$ cat src/rtl/control_sequencer.sv
// Hardwired fetch-low / fetch-high / execute sequencer that drives every ALUSystem control input.
// Control outputs are decoded combinationally from the state register and the instruction register.
module control_sequencer #(
  parameter bit PC_RESET_CLEAR  = 1'b1,
  parameter bit ILLEGAL_IS_HALT = 1'b0
) (
  input  logic        Clock,
  input  logic        Reset,
  input  logic        Run,
  input  logic [15:0] IR_In,
  input  logic        Z_Flag,
  output logic [1:0]  RF_OutASel,
  output logic [1:0]  RF_OutBSel,
  output logic [1:0]  RF_FunSel,
  output logic [3:0]  RF_RegSel,
  output logic [3:0]  ALU_FunSel,
  output logic [1:0]  ARF_OutCSel,
  output logic [1:0]  ARF_OutDSel,
  output logic [1:0]  ARF_FunSel,
  output logic [2:0]  ARF_RegSel,
  output logic        IR_LH,
  output logic        IR_Enable,
  output logic [1:0]  IR_Funsel,
  output logic        Mem_WR,
  output logic        Mem_CS,
  output logic [1:0]  MuxASel,
  output logic [1:0]  MuxBSel,
  output logic        MuxCSel,
  output logic [1:0]  SC,
  output logic        Halted
);

  typedef enum logic [2:0] {
    S_RESET_CLR = 3'd0,
    S_FETCH_L   = 3'd1,
    S_FETCH_H   = 3'd2,
    S_EXEC      = 3'd3,
    S_HALT      = 3'd4
  } state_e;

  localparam state_e RESET_STATE = PC_RESET_CLEAR ? S_RESET_CLR : S_FETCH_L;

  localparam logic [1:0] FS_DEC   = 2'b00;
  localparam logic [1:0] FS_INC   = 2'b01;
  localparam logic [1:0] FS_LOAD  = 2'b10;
  localparam logic [1:0] FS_CLEAR = 2'b11;

  localparam logic [1:0] SRC_ALU = 2'b00;
  localparam logic [1:0] SRC_MEM = 2'b01;
  localparam logic [1:0] SRC_IMM = 2'b10;

  localparam logic [1:0] ARF_AR = 2'b00;
  localparam logic [1:0] ARF_PC = 2'b10;

  localparam logic [3:0] OP_LDI  = 4'h0;
  localparam logic [3:0] OP_LDM  = 4'h1;
  localparam logic [3:0] OP_STM  = 4'h2;
  localparam logic [3:0] OP_ADD  = 4'h3;
  localparam logic [3:0] OP_SUB  = 4'h4;
  localparam logic [3:0] OP_AND  = 4'h5;
  localparam logic [3:0] OP_OR   = 4'h6;
  localparam logic [3:0] OP_LDAR = 4'h7;
  localparam logic [3:0] OP_BRA  = 4'h8;
  localparam logic [3:0] OP_BZ   = 4'h9;
  localparam logic [3:0] OP_INC  = 4'hA;
  localparam logic [3:0] OP_DEC  = 4'hB;
  localparam logic [3:0] OP_HLT  = 4'hF;

  state_e     state_q, state_d;
  logic [3:0] opcode_c;
  logic [1:0] rd_c, rs_c;
  logic [3:0] rd_oh_c;
  logic       unused_imm_c;

  assign opcode_c     = IR_In[15:12];
  assign rd_c         = IR_In[11:10];
  assign rs_c         = IR_In[9:8];
  assign rd_oh_c      = 4'b0001 << rd_c;
  // Immediate reaches the datapath through the IR/MuxA/MuxB path, never through the sequencer.
  assign unused_imm_c = ^IR_In[7:0];

  always_ff @(posedge Clock or negedge Reset) begin
    if (!Reset) state_q <= RESET_STATE;
    else        state_q <= state_d;
  end

  always_comb begin
    state_d = state_q;
    if (Run) begin
      case (state_q)
        S_RESET_CLR: state_d = S_FETCH_L;
        S_FETCH_L:   state_d = S_FETCH_H;
        S_FETCH_H:   state_d = S_EXEC;
        S_EXEC: begin
          if (opcode_c == OP_HLT) state_d = S_HALT;
          else if (opcode_c inside {4'hC, 4'hD, 4'hE} && ILLEGAL_IS_HALT) state_d = S_HALT;
          else state_d = S_FETCH_L;
        end
        S_HALT:      state_d = S_HALT;
        default:     state_d = RESET_STATE;
      endcase
    end
  end

  always_comb begin
    RF_OutASel  = 2'b00;
    RF_OutBSel  = 2'b00;
    RF_FunSel   = 2'b00;
    RF_RegSel   = 4'b0000;
    ALU_FunSel  = 4'b0000;
    ARF_OutCSel = 2'b00;
    ARF_OutDSel = 2'b00;
    ARF_FunSel  = 2'b00;
    ARF_RegSel  = 3'b000;
    IR_LH       = 1'b0;
    IR_Enable   = 1'b0;
    IR_Funsel   = 2'b00;
    Mem_WR      = 1'b0;
    Mem_CS      = 1'b1;
    MuxASel     = 2'b00;
    MuxBSel     = 2'b00;
    MuxCSel     = 1'b0;
    Halted      = (state_q == S_HALT);
    case (state_q)
      S_FETCH_L: SC = 2'd0;
      S_FETCH_H: SC = 2'd1;
      S_EXEC:    SC = 2'd2;
      default:   SC = 2'd3;
    endcase
    // Reset low or Run low forces every control to its idle value.
    if (Reset && Run) begin
      case (state_q)
        S_RESET_CLR: begin
          ARF_RegSel = 3'b111;
          ARF_FunSel = FS_CLEAR;
          RF_RegSel  = 4'b1111;
          RF_FunSel  = FS_CLEAR;
        end
        S_FETCH_L, S_FETCH_H: begin
          Mem_CS      = 1'b0;
          ARF_OutDSel = ARF_PC;
          IR_Enable   = 1'b1;
          IR_LH       = (state_q == S_FETCH_H);
          IR_Funsel   = FS_LOAD;
          ARF_RegSel  = 3'b001;
          ARF_FunSel  = FS_INC;
        end
        S_EXEC: begin
          case (opcode_c)
            OP_LDI: begin
              MuxASel   = SRC_IMM;
              RF_FunSel = FS_LOAD;
              RF_RegSel = rd_oh_c;
            end
            OP_LDM: begin
              Mem_CS      = 1'b0;
              ARF_OutDSel = ARF_AR;
              MuxASel     = SRC_MEM;
              RF_FunSel   = FS_LOAD;
              RF_RegSel   = rd_oh_c;
            end
            OP_STM: begin
              RF_OutASel = rs_c;
              MuxCSel    = 1'b0;
              ALU_FunSel = 4'b0000;
              Mem_CS     = 1'b0;
              Mem_WR     = 1'b1;
            end
            OP_ADD, OP_SUB, OP_AND, OP_OR: begin
              RF_OutASel = rd_c;
              RF_OutBSel = rs_c;
              case (opcode_c)
                OP_ADD:  ALU_FunSel = 4'b0100;
                OP_SUB:  ALU_FunSel = 4'b0110;
                OP_AND:  ALU_FunSel = 4'b0111;
                default: ALU_FunSel = 4'b1000;
              endcase
              MuxASel   = SRC_ALU;
              RF_FunSel = FS_LOAD;
              RF_RegSel = rd_oh_c;
            end
            OP_LDAR: begin
              MuxBSel    = SRC_IMM;
              ARF_FunSel = FS_LOAD;
              ARF_RegSel = 3'b100;
            end
            OP_BRA, OP_BZ: begin
              if (opcode_c == OP_BRA || Z_Flag) begin
                MuxBSel    = SRC_IMM;
                ARF_FunSel = FS_LOAD;
                ARF_RegSel = 3'b001;
              end
            end
            OP_INC: begin
              RF_FunSel = FS_INC;
              RF_RegSel = rd_oh_c;
            end
            OP_DEC: begin
              RF_FunSel = FS_DEC;
              RF_RegSel = rd_oh_c;
            end
            default: ;
          endcase
        end
        default: ;
      endcase
    end
  end

endmodule

$ cat config.mk
export PLATFORM = asap7
export DESIGN_NAME = control_sequencer
export DESIGN_NICKNAME = d
export VERILOG_FILES = /design/src/rtl/control_sequencer.sv
export SDC_FILE = /design/constraint.sdc
export NUM_CORES = 1
export LEC_CHECK = 0
export ABC_AREA = 1
export BUFFER_PORTS_ARGS = -buffer_cell BUFx3_ASAP7_75t_R
export CAP_MARGIN = 20
export CORE_MARGIN = 1
export CORE_UTILIZATION = 24
export CORNER = TC
export DETAILED_ROUTE_END_ITERATION = 8
export SETUP_SLACK_MARGIN = 10.0
export SYNTH_ARGS = -nofsm -noshare
export SYNTH_HDL_FRONTEND = slang
export SYNTH_SLANG_ARGS = --single-unit
$ cat constraint.sdc
# times in ps, capacitances in fF
create_clock -name Clock -period 340 [get_ports Clock]
set_input_delay 68 -clock Clock [delete_from_list [all_inputs] [get_ports Clock]]
set_output_delay 68 -clock Clock [all_outputs]
set_load 0.5 [all_outputs]
## After elaboration in Yosys (flattened, before gate mapping)

Index checks and enable logic that the tools add are counted.

| storage, ports and cells | value |
|---|---|
| word-level logic and storage cells | 72 |
| output and inout bits | 37 |
| flip-flop bits (word level) | 3 |

| cells by class | value |
|---|---|
| reductions and logical operators | 10 |
| multiplexer cells | 44 |
| equal/unequal tests | 16 |
| shift operators | 1 |

Operators by type and width:

| kind | number |
|---|---|
| 2-bit two-way mux | 14 |
| 4-bit == test (second input constant) | 5 |
| 4-bit two-way mux | 5 |
| 2-bit case mux with 2 select lines | 5 |
| 4-bit by 3-bit == test with 1-bit output (second input constant) | 4 |
| 3-bit case mux with 5 select lines | 1 |
| 2-bit case mux with 3 select lines | 2 |
| 4-bit case mux with 3 select lines | 1 |
| 1-bit two-way mux | 10 |
| 3-bit case mux with 3 select lines | 1 |
| 4-bit by 2-bit == test with 1-bit output (second input constant) | 2 |
| 4-bit case mux with 2 select lines | 1 |
| 8-bit OR reduction | 1 |
| 3-bit by 2-bit == test with 1-bit output (second input constant) | 2 |
| 3-bit two-way mux | 2 |
| 3-bit case mux with 2 select lines | 1 |
| 2-bit OR reduction | 3 |
| 6-bit OR reduction | 1 |
| 4-bit by 1-bit == test with 1-bit output (second input constant) | 1 |
| 4-bit logical NOT | 1 |
| 4-bit OR reduction | 1 |
| 1-bit by 2-bit left shift with 4-bit output (first input constant) | 1 |
| 3-bit by 1-bit == test with 1-bit output (second input constant) | 1 |
| 3-bit == test (second input constant) | 1 |
| other kinds (4) | 4 |

## Longest topological paths before layout

Gate-level depths: netlist of the first run.

| logic depth | value |
|---|---|
| depth after elaboration | 6 |
| depth in mapped cells | 6 |
| mapped depth without buffers | 6 |

## Worst setup path after synthesis of the first run

OpenSTA, ideal clock, no wires.

| path | value |
|---|---|
| path type | register -> output |
| from | reg state_q[0] |
| to | out RF_FunSel[0] |
| cell stages (with the launch flop) | 7 |
| arrival time | 201.2 ps |
| data required time | 272.0 ps |
| path slack | 70.8 ps |
| buffers on the path | 1 |
| cells stage by stage | DFFASRHQNx1 NOR2x2 INVx1 NOR2x2 BUFx6f AND2x2 AO21x2 |

| between the ends | value |
|---|---|
| cells in the longest elaborated chain, start to end | 3 |

Ends and longest elaborated chain:

| what | line | RTL |
|---|---|---|
| start: declaration | 69 | `state_e state_q, state_d;` |
| start signal: assignment | 84 | `else state_q <= state_d;` |
| 3-bit by 2-bit == test with 1-bit output or 3-bit logical NOT (tied branches) | 132 | `case (state_q)` |
| 2-bit case mux with 2 select lines (*) | 132 |  |
| 2-bit two-way mux (*) | 131 | `if (Reset && Run) begin` |
| end: declaration | 14 | `output logic [1:0] RF_FunSel,` |

Every way passes the cells marked *; elsewhere a longest branch is shown, timed or not.

## Worst setup path in the final report of the first run

Ends and elaborated chain as after synthesis.

==> flow_summary_export.csv, run 1 <==
group,metric,value,unit
detailed_routing,avgViaCountPerCell,4.99,
detailed_routing,detailedRoute.firstPassIterationCount,2,
yosys,ys_dominant_reg_cell,"DFFASRHQNx1",
detailed_routing,wire_length_per_cell,1.31,microns
timing,rsz0062_at_grt,"no",
clock_network,cts_bufs_inserted,3,
power,total_power,143,uW
detailed_routing,vias,1068,
finish,syn_to_final_growth,44.9,%
finish,final_net_count,185,
yosys,yosysMostFrequentCell,"NOR2x1",
critical_path,path_class,"flip-flop to output pin",
timing,setup_violations,0,
timing,maximum_clock_rate,3160,MHz
global_routing,groute.usage.overall,4.21,%
detailed_routing,drt-initial-drc-count,9,
global_routing,grt_max_degree,12,
detailed_routing,route.detailed.drc,0,
placement,portBuffers,42,
finish,fin_util,36.0,%
yosys,synth-seq-area-share,9.81,%
critical_path,path_max_fanout,7,
critical_path,reg2regPathDepth,6,
timing,report.final.slew_viol_count,0,
floorplanning,die_area,80.1,sq um
flow_run,maxCapViolations,0,
critical_path,reg2reg_slack,125,ps
power,p_switching,69.0,uW
finish,layout-drive-gt1-share,45.1,%
timing,worst_hold_slack,27.7,ps
floorplanning,die_w,8.95,microns
power,cell_internal_pwr,74.4,uW
finish,regMostFlops,"state_q",
yosys,synthDominantCellAreaShare,12.8,%
yosys,yosysUniqueCellTypes,28,
yosys,synth-adder-area-share,0,%
timing,finalCriticalPeriod,316,ps
power,switching_share,48.1,%
floorplanning,pin_count,57,
detailed_routing,m3_wirelength,122,microns
timing,clock-skew-final,1.44,ps
detailed_routing,wl_m4,34,microns
finish,number_of_flip_flops_in_the_largest_register,3,
power,seqPwrFrac,13.5,%
clock_network,clock_tree_sinks,3,
clock_network,clock-root-buffer,"BUFx2",
clock_network,clock_tree.buffer_depth,2,
power,pwr-share-clk,11.7,%
power,irDropWorstVdd,1.73,mV
floorplanning,placementRows,25,
critical_path,crit_startpoint,"state_q[0]",
detailed_routing,detail-route-antenna-nets,0,
clock_network,clk_pin_slew,10,ps
global_routing,grt_pass1_vias,1068,
finish,antenna-diode-count,0,
yosys,synth.ff_latch_count,3,
yosys,syn_inst,116,
yosys,synth_comb_area_leader,"simple AND/OR/NAND/NOR gates",
detailed_routing,wl_m2,98,microns
floorplanning,dieHeight,8.95,microns
placement,placer_congestion_estimate,0.491,
worst_hold_path,worstHoldPathType,"input pin to async pin",
run_status,run_status,"completed",
timing,setup-tns-final,0,ps
critical_path,crit-reg2reg-launch,"state_q[2]",
power,cellPowerDensity,8540,mW/mm^2
critical_path,worst-endpoint-arrival,248,ps
critical_path,cp-start-kind,"flip-flop",
yosys,synth.yosys.warnings,1,
clock_network,worst_skew_pair_later_pin_latency,33,ps
timing,finalHoldViolCount,0,
yosys,synth-compound-area-share,20.8,%
yosys,synth.largest_area_cell,"NOR2x1",
yosys,yosys.area_share.simple,50.4,%
yosys,yosys.area_share.xor_xnor,0,%
timing,min_period_over_period,93.0,%
yosys,avgSynthCellArea,0.0999,sq um
timing,worst_slew_pin_slew,61.9,ps
floorplanning,initial_utilization,24.8,%
placement,place_hpwl,234,microns
critical_path,regToRegEndpoint,"state_q[1]",
power,combinational_cell_fraction_of_total_power,74.9,%
critical_path,required,272,ps
floorplanning,core_region_area,46.7,sq um
clock_network,tritoncts,"done",
critical_path,critPathCaptureType,"output pin",
detailed_routing,totalWireLength,280,microns
finish,largest_registers,"state_q: 3 flops",
power,p_leak,0.0163,uW
yosys,synthTopCellsByCount,"NOR2x1 (17), INVx1 (16), NAND2x1 (13), OAI21x1 (10)",
clock_network,htreeDepth,1,
yosys,synth.cell_area,11.6,sq um
timing,slew_headroom,80.6,%
global_routing,gr-total-overflow,0,
yosys,synthTopCellsByArea,"NOR2x1 (13%), OAI21x1 (10%), NAND2x1 (9.8%)",
global_routing,global_route_wire_length_before_repair,434,microns
yosys,asyncSetResetFlopFracSynth,100,%
==> timing repair <==
item,in CTS,in global routing
hold buffers,0,0
pin swaps,0,0
gates resized for setup,1,1
setup endpoints to repair,9,3
gates cloned,0,1
setup buffers,5,0
==> area by class of cell <==
cell class	count	area, sq um
tap	50	1.46
multi-input combinational	81	8.34
sequential	3	1.14
fill	277	29.9
inverter	19	0.977
clock buffer	4	0.292
tie	9	0.394
timing repair buffer	48	4.20
==> critical path, stage by stage, from the launching register on <==
cell,delay (ps)
DFFASRHQNx1,67
BUFx3,29
AND2x2,28
NAND2x2,36
INVx5,11
AO21x2,25
BUFx3,17
==> through the flow <==
stage	instances	area [sq um]	setup slack [ps]
final	214	16.8	23.7
after global routing	214	16.8	14.2
after CTS	213	16.7	16.8
after detailed placement	204	16.0	32.3
after global placement	204	16.0	32.3
after floorplan	123	11.9	70.8
==> power groups by stage <==
stage	clock network, uW	registers [uW]	logic [uW]
floorplan	0	20.7	70.7
global placement	0	22.1	96.3
detailed placement	0	22.0	96.6
CTS	16.8	19.4	106
global route	17.8	19.7	114
finish	16.7	19.3	107
==> cell families after synthesis <==
group / Yosys count
buf+inv: 31
flops: 3
compound gates: 22
other cells: 2
simple gates: 58
==> worst max path at each step <==
stage / slack [ps] / to
2_1_floorplan: 71 / RF_FunSel[0]
3_3_place_gp: 32 / ALU_FunSel[2]
3_5_place_dp: 32 / ALU_FunSel[2]
4_1_cts: 17 / ALU_FunSel[2]
5_1_grt: 14 / ARF_RegSel[2]
6_report: 24 / RF_FunSel[0]
==> layer usage <==
metal	vias to the layer above	share of wire (%)	global-route usage, %
M6	0	0	0
M3	73	44	7.75
M5	2	8.6	2.75
M2	523	35	8.24
M4	29	12	2.05
M7	-	0	0
M1	441	-	-
==> cell usage in the layout, fill, tap and decap left out, types with 2 or more instances in the layout <==
| cell type | instances |
|---|---|
| INVx2 | 3 |
| NAND2x1 | 13 |
| BUFx2 | 4 |
| NAND2x2 | 2 |
| OA21x2 | 2 |
| OR3x1 | 3 |
| AOI21x1 | 5 |
| TIELOx1 | 6 |
| BUFx3 | 48 |
| TIEHIx1 | 3 |
| AND3x1 | 5 |
| AO21x1 | 4 |
| NOR2x2 | 2 |
| DFFASRHQNx1 | 3 |
| NAND3x1 | 4 |
| INVx1 | 14 |
| NOR2x1 | 18 |
| OAI21x1 | 10 |
| AND2x2 | 8 |
(Power assumes the default switching activity.)
==> run 2: changes to the inputs <==
PLACE_DENSITY = 0.52   (was default)
==> run 2 against run 1 <==
Effect of this change: worst hold slack got worse by 1.2 ps; non-clock buffer count down 1; power up 1.6%; maximum frequency is 1.0% lower; utilization decreased by 0.22 points; critical path type unchanged; largest power group unchanged.
==> flow_summary_export.csv, run 2 (synthesis gave the netlist of run 1 again) <==
group,metric,value,unit
run_status,run_status,"completed",
critical_path,path_max_fanout,5,
floorplanning,placementRows,25,
finish,regArea,1.14,sq um
clock_network,clk_pin_slew,10,ps
critical_path,timing.critical_path.mode_cell,"BUFx3",
clock_network,clock_tree.buffer_depth,2,
timing,slew_headroom,80.6,%
critical_path,path_class,"flip-flop to output pin",
finish,final_common_cell,"BUFx3",
floorplanning,die_area,80.1,sq um
power,cellPowerDensity,8730,mW/mm^2
detailed_routing,drt-initial-drc-count,8,
critical_path,critical_path.max_stage_delay,71,ps
critical_path,cpMaxStageDelayCell,"DFFASRHQNx1",
detailed_routing,vias,1062,
finish,num-fill-cells,275,
detailed_routing,detailedRoute.firstPassIterationCount,2,
finish,layout-drive-gt1-share,44.2,%
timing,setup_violations,0,
floorplanning,dieHeight,8.95,microns
global_routing,gr-total-overflow,0,
floorplanning,pin_count,57,
critical_path,crit-reg2reg-launch,"state_q[0]",
timing,worst_hold_slack,26.5,ps
timing,min_period_over_period,94.0,%
finish,syn_to_final_growth,44.0,%
global_routing,grt_pass1_vias,1116,
timing,rsz0062_at_grt,"yes",
critical_path,required,272,ps
detailed_routing,wire_length_per_cell,1.34,microns
global_routing,global_route_wire_length_before_repair,479,microns
critical_path,reg2reg_slack,147,ps
timing,report.final.slew_viol_count,0,
finish,antenna-diode-count,0,
placement,place_hpwl,246,microns
global_routing,groute.usage.overall,4.73,%
placement,placer_congestion_estimate,0.528,
floorplanning,die_w,8.95,microns
detailed_routing,route.detailed.drc,0,
worst_hold_path,worstHoldPathType,"input pin to async pin",
detailed_routing,m3_wirelength,141,microns
detailed_routing,detail-route-antenna-nets,0,
placement,portBuffers,42,
clock_network,clock_tree_sinks,3,
critical_path,critPathCapture,"ARF_RegSel[2]",
finish,footprint_of_the_multi_input_gates,8.34,sq um
clock_network,tritoncts,"done",
finish,mostFrequentLayoutCells,"BUFx3 (47), NOR2x1 (18), INVx1 (15), NAND2x1 (13), OAI21x1 (10)",
critical_path,reg2regPathDepth,4,
clock_network,clock-root-buffer,"BUFx2",
timing,maximum_clock_rate,3130,MHz
finish,number_of_flip_flops_in_the_largest_register,3,
timing,worst_slew_pin_slew,62.2,ps
finish,regMostFlops,"state_q",
floorplanning,initial_utilization,24.8,%
clock_network,htreeDepth,1,
power,p_leak,0.0160,uW
timing,finalCriticalPeriod,320,ps
placement,post_dp_cell_area,16.0,sq um
detailed_routing,wl_m2,98,microns
floorplanning,core_region_area,46.7,sq um
clock_network,worst_skew_pair_later_pin_latency,35,ps
critical_path,critPathCaptureType,"output pin",
timing,finalHoldViolCount,0,
finish,final_area,16.7,sq um
power,irDropWorstVdd,1.43,mV
timing,setup-tns-final,0,ps
global_routing,grt_max_degree,10,
critical_path,worst-endpoint-arrival,252,ps
finish,final_net_count,184,
flow_run,maxCapViolations,0,
detailed_routing,wl_m4,28,microns
clock_network,cts_bufs_inserted,3,
critical_path,path_cells,"BUFx3 -> NAND2x1 -> INVx2 -> AO21x1 -> AND2x2 -> BUFx3",
power,total_power,146,uW
timing,clock-skew-final,1.24,ps
critical_path,cp-start-kind,"flip-flop",
finish,stdcell_count,213,
critical_path,crit_startpoint,"state_q[2]",
placement,dpl.cell_count,205,
detailed_routing,avgViaCountPerCell,4.99,
detailed_routing,totalWireLength,286,microns
detailed_routing,highest_metal_layer_used_by_the_detailed_router,"M5",
finish,largest_registers,"state_q: 3 flops",
critical_path,regToRegEndpoint,"state_q[1]",
run 2: per-stage QoR:
stage	util, %	worst slack [ps]
after floorplan	-	70.8
after global placement	34.4	36.2
after detailed placement	34.4	35.2
after CTS	35.6	13.2
after global routing	35.8	8.29
final	35.8	20.3
run 2: worst max-delay path: cells and delay by family, from the launching register on:
kind                   cells  cell delay (ps)
buffers and inverters      3               71
flip-flops                 1               71
AND/OR/NAND/NOR            2               49
AO/OA/AOI/OAI              1               24
run 2: per-layer routing:
metal | global-route usage [%] | up-vias
M7 | 0 | -
M3 | 9.97 | 62
M1 | - | 439
M4 | 2.94 | 29
M5 | 1.87 | 0
M6 | 0 | 0
M2 | 8.25 | 532
run 2: how the worst min path moves through the flow:
stage	slack, ps	start	endpoint
final	26	Reset	state_q[1]
after detailed placement	64	Reset	state_q[1]
after floorplan	47	Reset	state_q[0]
after global placement	64	Reset	state_q[1]
after global routing	25	Reset	state_q[1]
after CTS	26	Reset	state_q[1]
run 2: cell type report:
cell class	count	area share, %
tie cells	9	2.36
inverters	19	5.76
well taps	50	8.73
multi-input cells	81	50.0
clock buffers	4	1.75
repair buffers	47	24.6
flip-flops and latches	3	6.81
run 2: timing repair:
| action | 4_1_cts | 5_1_grt |
|---|---|---|
| gates cloned | 1 | 0 |
| pin swaps | 1 | 0 |
| hold endpoints to repair | 0 | 0 |
| endpoints found under the setup margin | 4 | 3 |
| setup buffers | 2 | 1 |
| hold buffers | 0 | 0 |
| resized for setup | 1 | 0 |
run 2: where the power goes:
part | switching, uW | total [uW] | internal [uW]
logic | 59.0 | 109 | 49.5
clock network | 5.67 | 17.4 | 11.7
registers | 4.73 | 19.8 | 15.1
total | 69.4 | 146 | 76.3
==> run 3: changes to the inputs <==
CORE_MARGIN = 0.5   (was 1)
==> run 3 against run 2 <==
Effect of this change: wire length fell by 2.8%; count of clock-buffer cells in the layout unchanged; global-route usage grew 0.99 points; maximum frequency shrank 0.31%; utilization increased by 0.50 points; worst hold slack better by 0.19 ps; clock power about the same; die area fell by 21%; largest power group unchanged; flip-flop and latch count is the same; critical path type unchanged; setup slack got worse by 1.0 ps; sequential power about the same.
==> flow_summary_export.csv, run 3 (synthesis gave the netlist of run 1 again) <==
group,metric,value,unit
run_status,run_status,"completed",
detailed_routing,route.detailed.drc,0,
floorplanning,die_area,63.2,sq um
power,pwr-share-clk,11.9,%
worst_hold_path,worstHoldPathType,"input pin to async pin",
clock_network,clock_tree.buffer_depth,2,
finish,mostFrequentLayoutCells,"BUFx3 (48), NOR2x1 (18), INVx1 (14), NAND2x1 (13), OAI21x1 (10)",
critical_path,path_max_fanout,7,
critical_path,reg2reg_slack,125,ps
floorplanning,placementRows,25,
timing,clock-skew-final,1.22,ps
critical_path,reg2regPathDepth,6,
critical_path,crit-reg2reg-launch,"state_q[2]",
detailed_routing,vias,1074,
global_routing,grt_pass1_vias,1105,
power,seqPwrFrac,13.5,%
critical_path,regToRegEndpoint,"state_q[1]",
finish,num-fill-cells,252,
detailed_routing,wire_length_per_cell,1.30,microns
placement,pre_cts_slack,33.5,ps
clock_network,clock-root-buffer,"BUFx2",
detailed_routing,detail-route-antenna-nets,0,
placement,dpl.cell_count,204,
timing,finalCriticalPeriod,321,ps
detailed_routing,totalWireLength,278,microns
power,switching_share,48.5,%
timing,report.final.slew_viol_count,0,
floorplanning,pin_count,57,
detailed_routing,drt-initial-drc-count,19,
finish,final_net_count,185,
placement,portBuffers,42,
global_routing,global_route_wire_length_before_repair,448,microns
placement,place_hpwl,234,microns
timing,setup_violations,0,
finish,layout-drive-gt1-share,45.1,%
critical_path,critPathCaptureType,"output pin",
power,irDropWorstVdd,1.39,mV
timing,setup-tns-final,0,ps
finish,final_common_cell,"BUFx3",
finish,regMostFlops,"state_q",
finish,fin_util,36.3,%
floorplanning,core_region_area,46.3,sq um
global_routing,gr-total-overflow,0,
timing,worst_slew_pin_slew,61.6,ps
finish,stdcell_count,214,
finish,largest_registers,"state_q: 3 flops",
clock_network,worst_skew_pair_later_pin_latency,34,ps
clock_network,cts_bufs_inserted,3,
critical_path,path_class,"flip-flop to output pin",
finish,syn_to_final_growth,44.9,%
power,p_switching,70.1,uW
detailed_routing,detailedRoute.firstPassIterationCount,2,
timing,rsz0062_at_grt,"no",
timing,maximum_clock_rate,3120,MHz
finish,antenna-diode-count,0,
floorplanning,dieHeight,7.95,microns
timing,finalHoldViolCount,0,
finish,number_of_flip_flops_in_the_largest_register,3,
global_routing,groute.usage.overall,5.72,%
timing,postLayoutSetupSlackWorst,19.3,ps
power,combinational_cell_fraction_of_total_power,74.6,%
power,cell_internal_pwr,74.4,uW
clock_network,htreeDepth,1,
critical_path,required,272,ps
power,cellPowerDensity,8610,mW/mm^2
clock_network,clk_pin_slew,10,ps
critical_path,cp-start-kind,"flip-flop",
clock_network,tritoncts,"done",
timing,slew_headroom,80.7,%
power,p_leak,0.0163,uW
floorplanning,initial_utilization,25.0,%
detailed_routing,avgViaCountPerCell,5.02,
global_routing,grt_max_degree,12,
timing,min_period_over_period,94.3,%
flow_run,maxCapViolations,0,
placement,placer_congestion_estimate,0.541,
clock_network,clock_tree_sinks,3,
critical_path,worst-endpoint-arrival,253,ps
floorplanning,die_w,7.95,microns
==> run 3: changes by cell type in the layout (fill, tap and decap cells not counted) <==
cell	change
BUFx3	+1
INVx2	+1
INVx1	-1
==> run 3: cell type report <==
class | instances | area (sq um) | share of cell area, %
multi-input combinational | 81 | 8.34 | 49.7
timing repair buffer | 48 | 4.20 | 25.0
tap | 50 | 1.46 | 8.68
sequential | 3 | 1.14 | 6.77
inverter | 19 | 0.977 | 5.82
tie | 9 | 0.394 | 2.34
clock buffer | 4 | 0.292 | 1.74
==> run 3: how the worst max path moves through the flow <==
stage          startpoint             to  slack (ps)  cells after the start
2_1_floorplan  state_q[0]   RF_FunSel[0]          71                      6
3_3_place_gp   state_q[2]  ALU_FunSel[2]          34                      5
3_5_place_dp   state_q[2]  ALU_FunSel[2]          33                      5
4_1_cts        state_q[1]   RF_FunSel[1]          14                      6
5_1_grt        state_q[1]  ARF_RegSel[2]          13                      6
6_report       state_q[0]   RF_FunSel[0]          19                      6
==> run 3: per-stage QoR <==
step | hold slack, ps | power, uW | cell area (sq um)
finish | 26.7 | 145 | 16.8
global route | 26.4 | 151 | 16.8
CTS | 26.6 | 143 | 16.7
detailed placement | 64.3 | 118 | 16.0
global placement | 64.4 | 117 | 16.0
floorplan | 46.8 | 91.4 | 11.9
==> run 3: power by group through the flow <==
stage	Sequential [uW]	Combinational [uW]	Clock [uW]
after floorplan	20.7	70.7	0
after global placement	21.9	95.5	0
after detailed placement	22.0	96.3	0
after CTS	19.5	106	17.4
after global routing	19.8	113	18.1
final	19.5	108	17.2
==> run 3: what timing repair did <==
action	4_1_cts	5_1_grt
hold endpoints to repair	0	0
gates resized for setup	1	1
endpoints found under the setup margin	11	3
gates cloned	0	1
hold buffers	0	0
setup buffers	5	0
==> run 3: worst max-delay path, stage by stage, from the launching register on <==
cell	delay, ps
DFFASRHQNx1	69
BUFx3	30
AND2x2	28
NAND2x2	36
INVx5	11
AO21x2	26
BUFx3	17
==> run 3: routing by layer <==
metal	wire [microns]	vias to the layer above	track usage, %	part of all wire [%]
M1	-	441	-	-
M2	99	539	10.9	36
M3	130	66	11.3	47
M4	29	28	2.97	10
M5	19	0	2.60	6.8
M6	0	0	0	0
M7	0	-	0	0
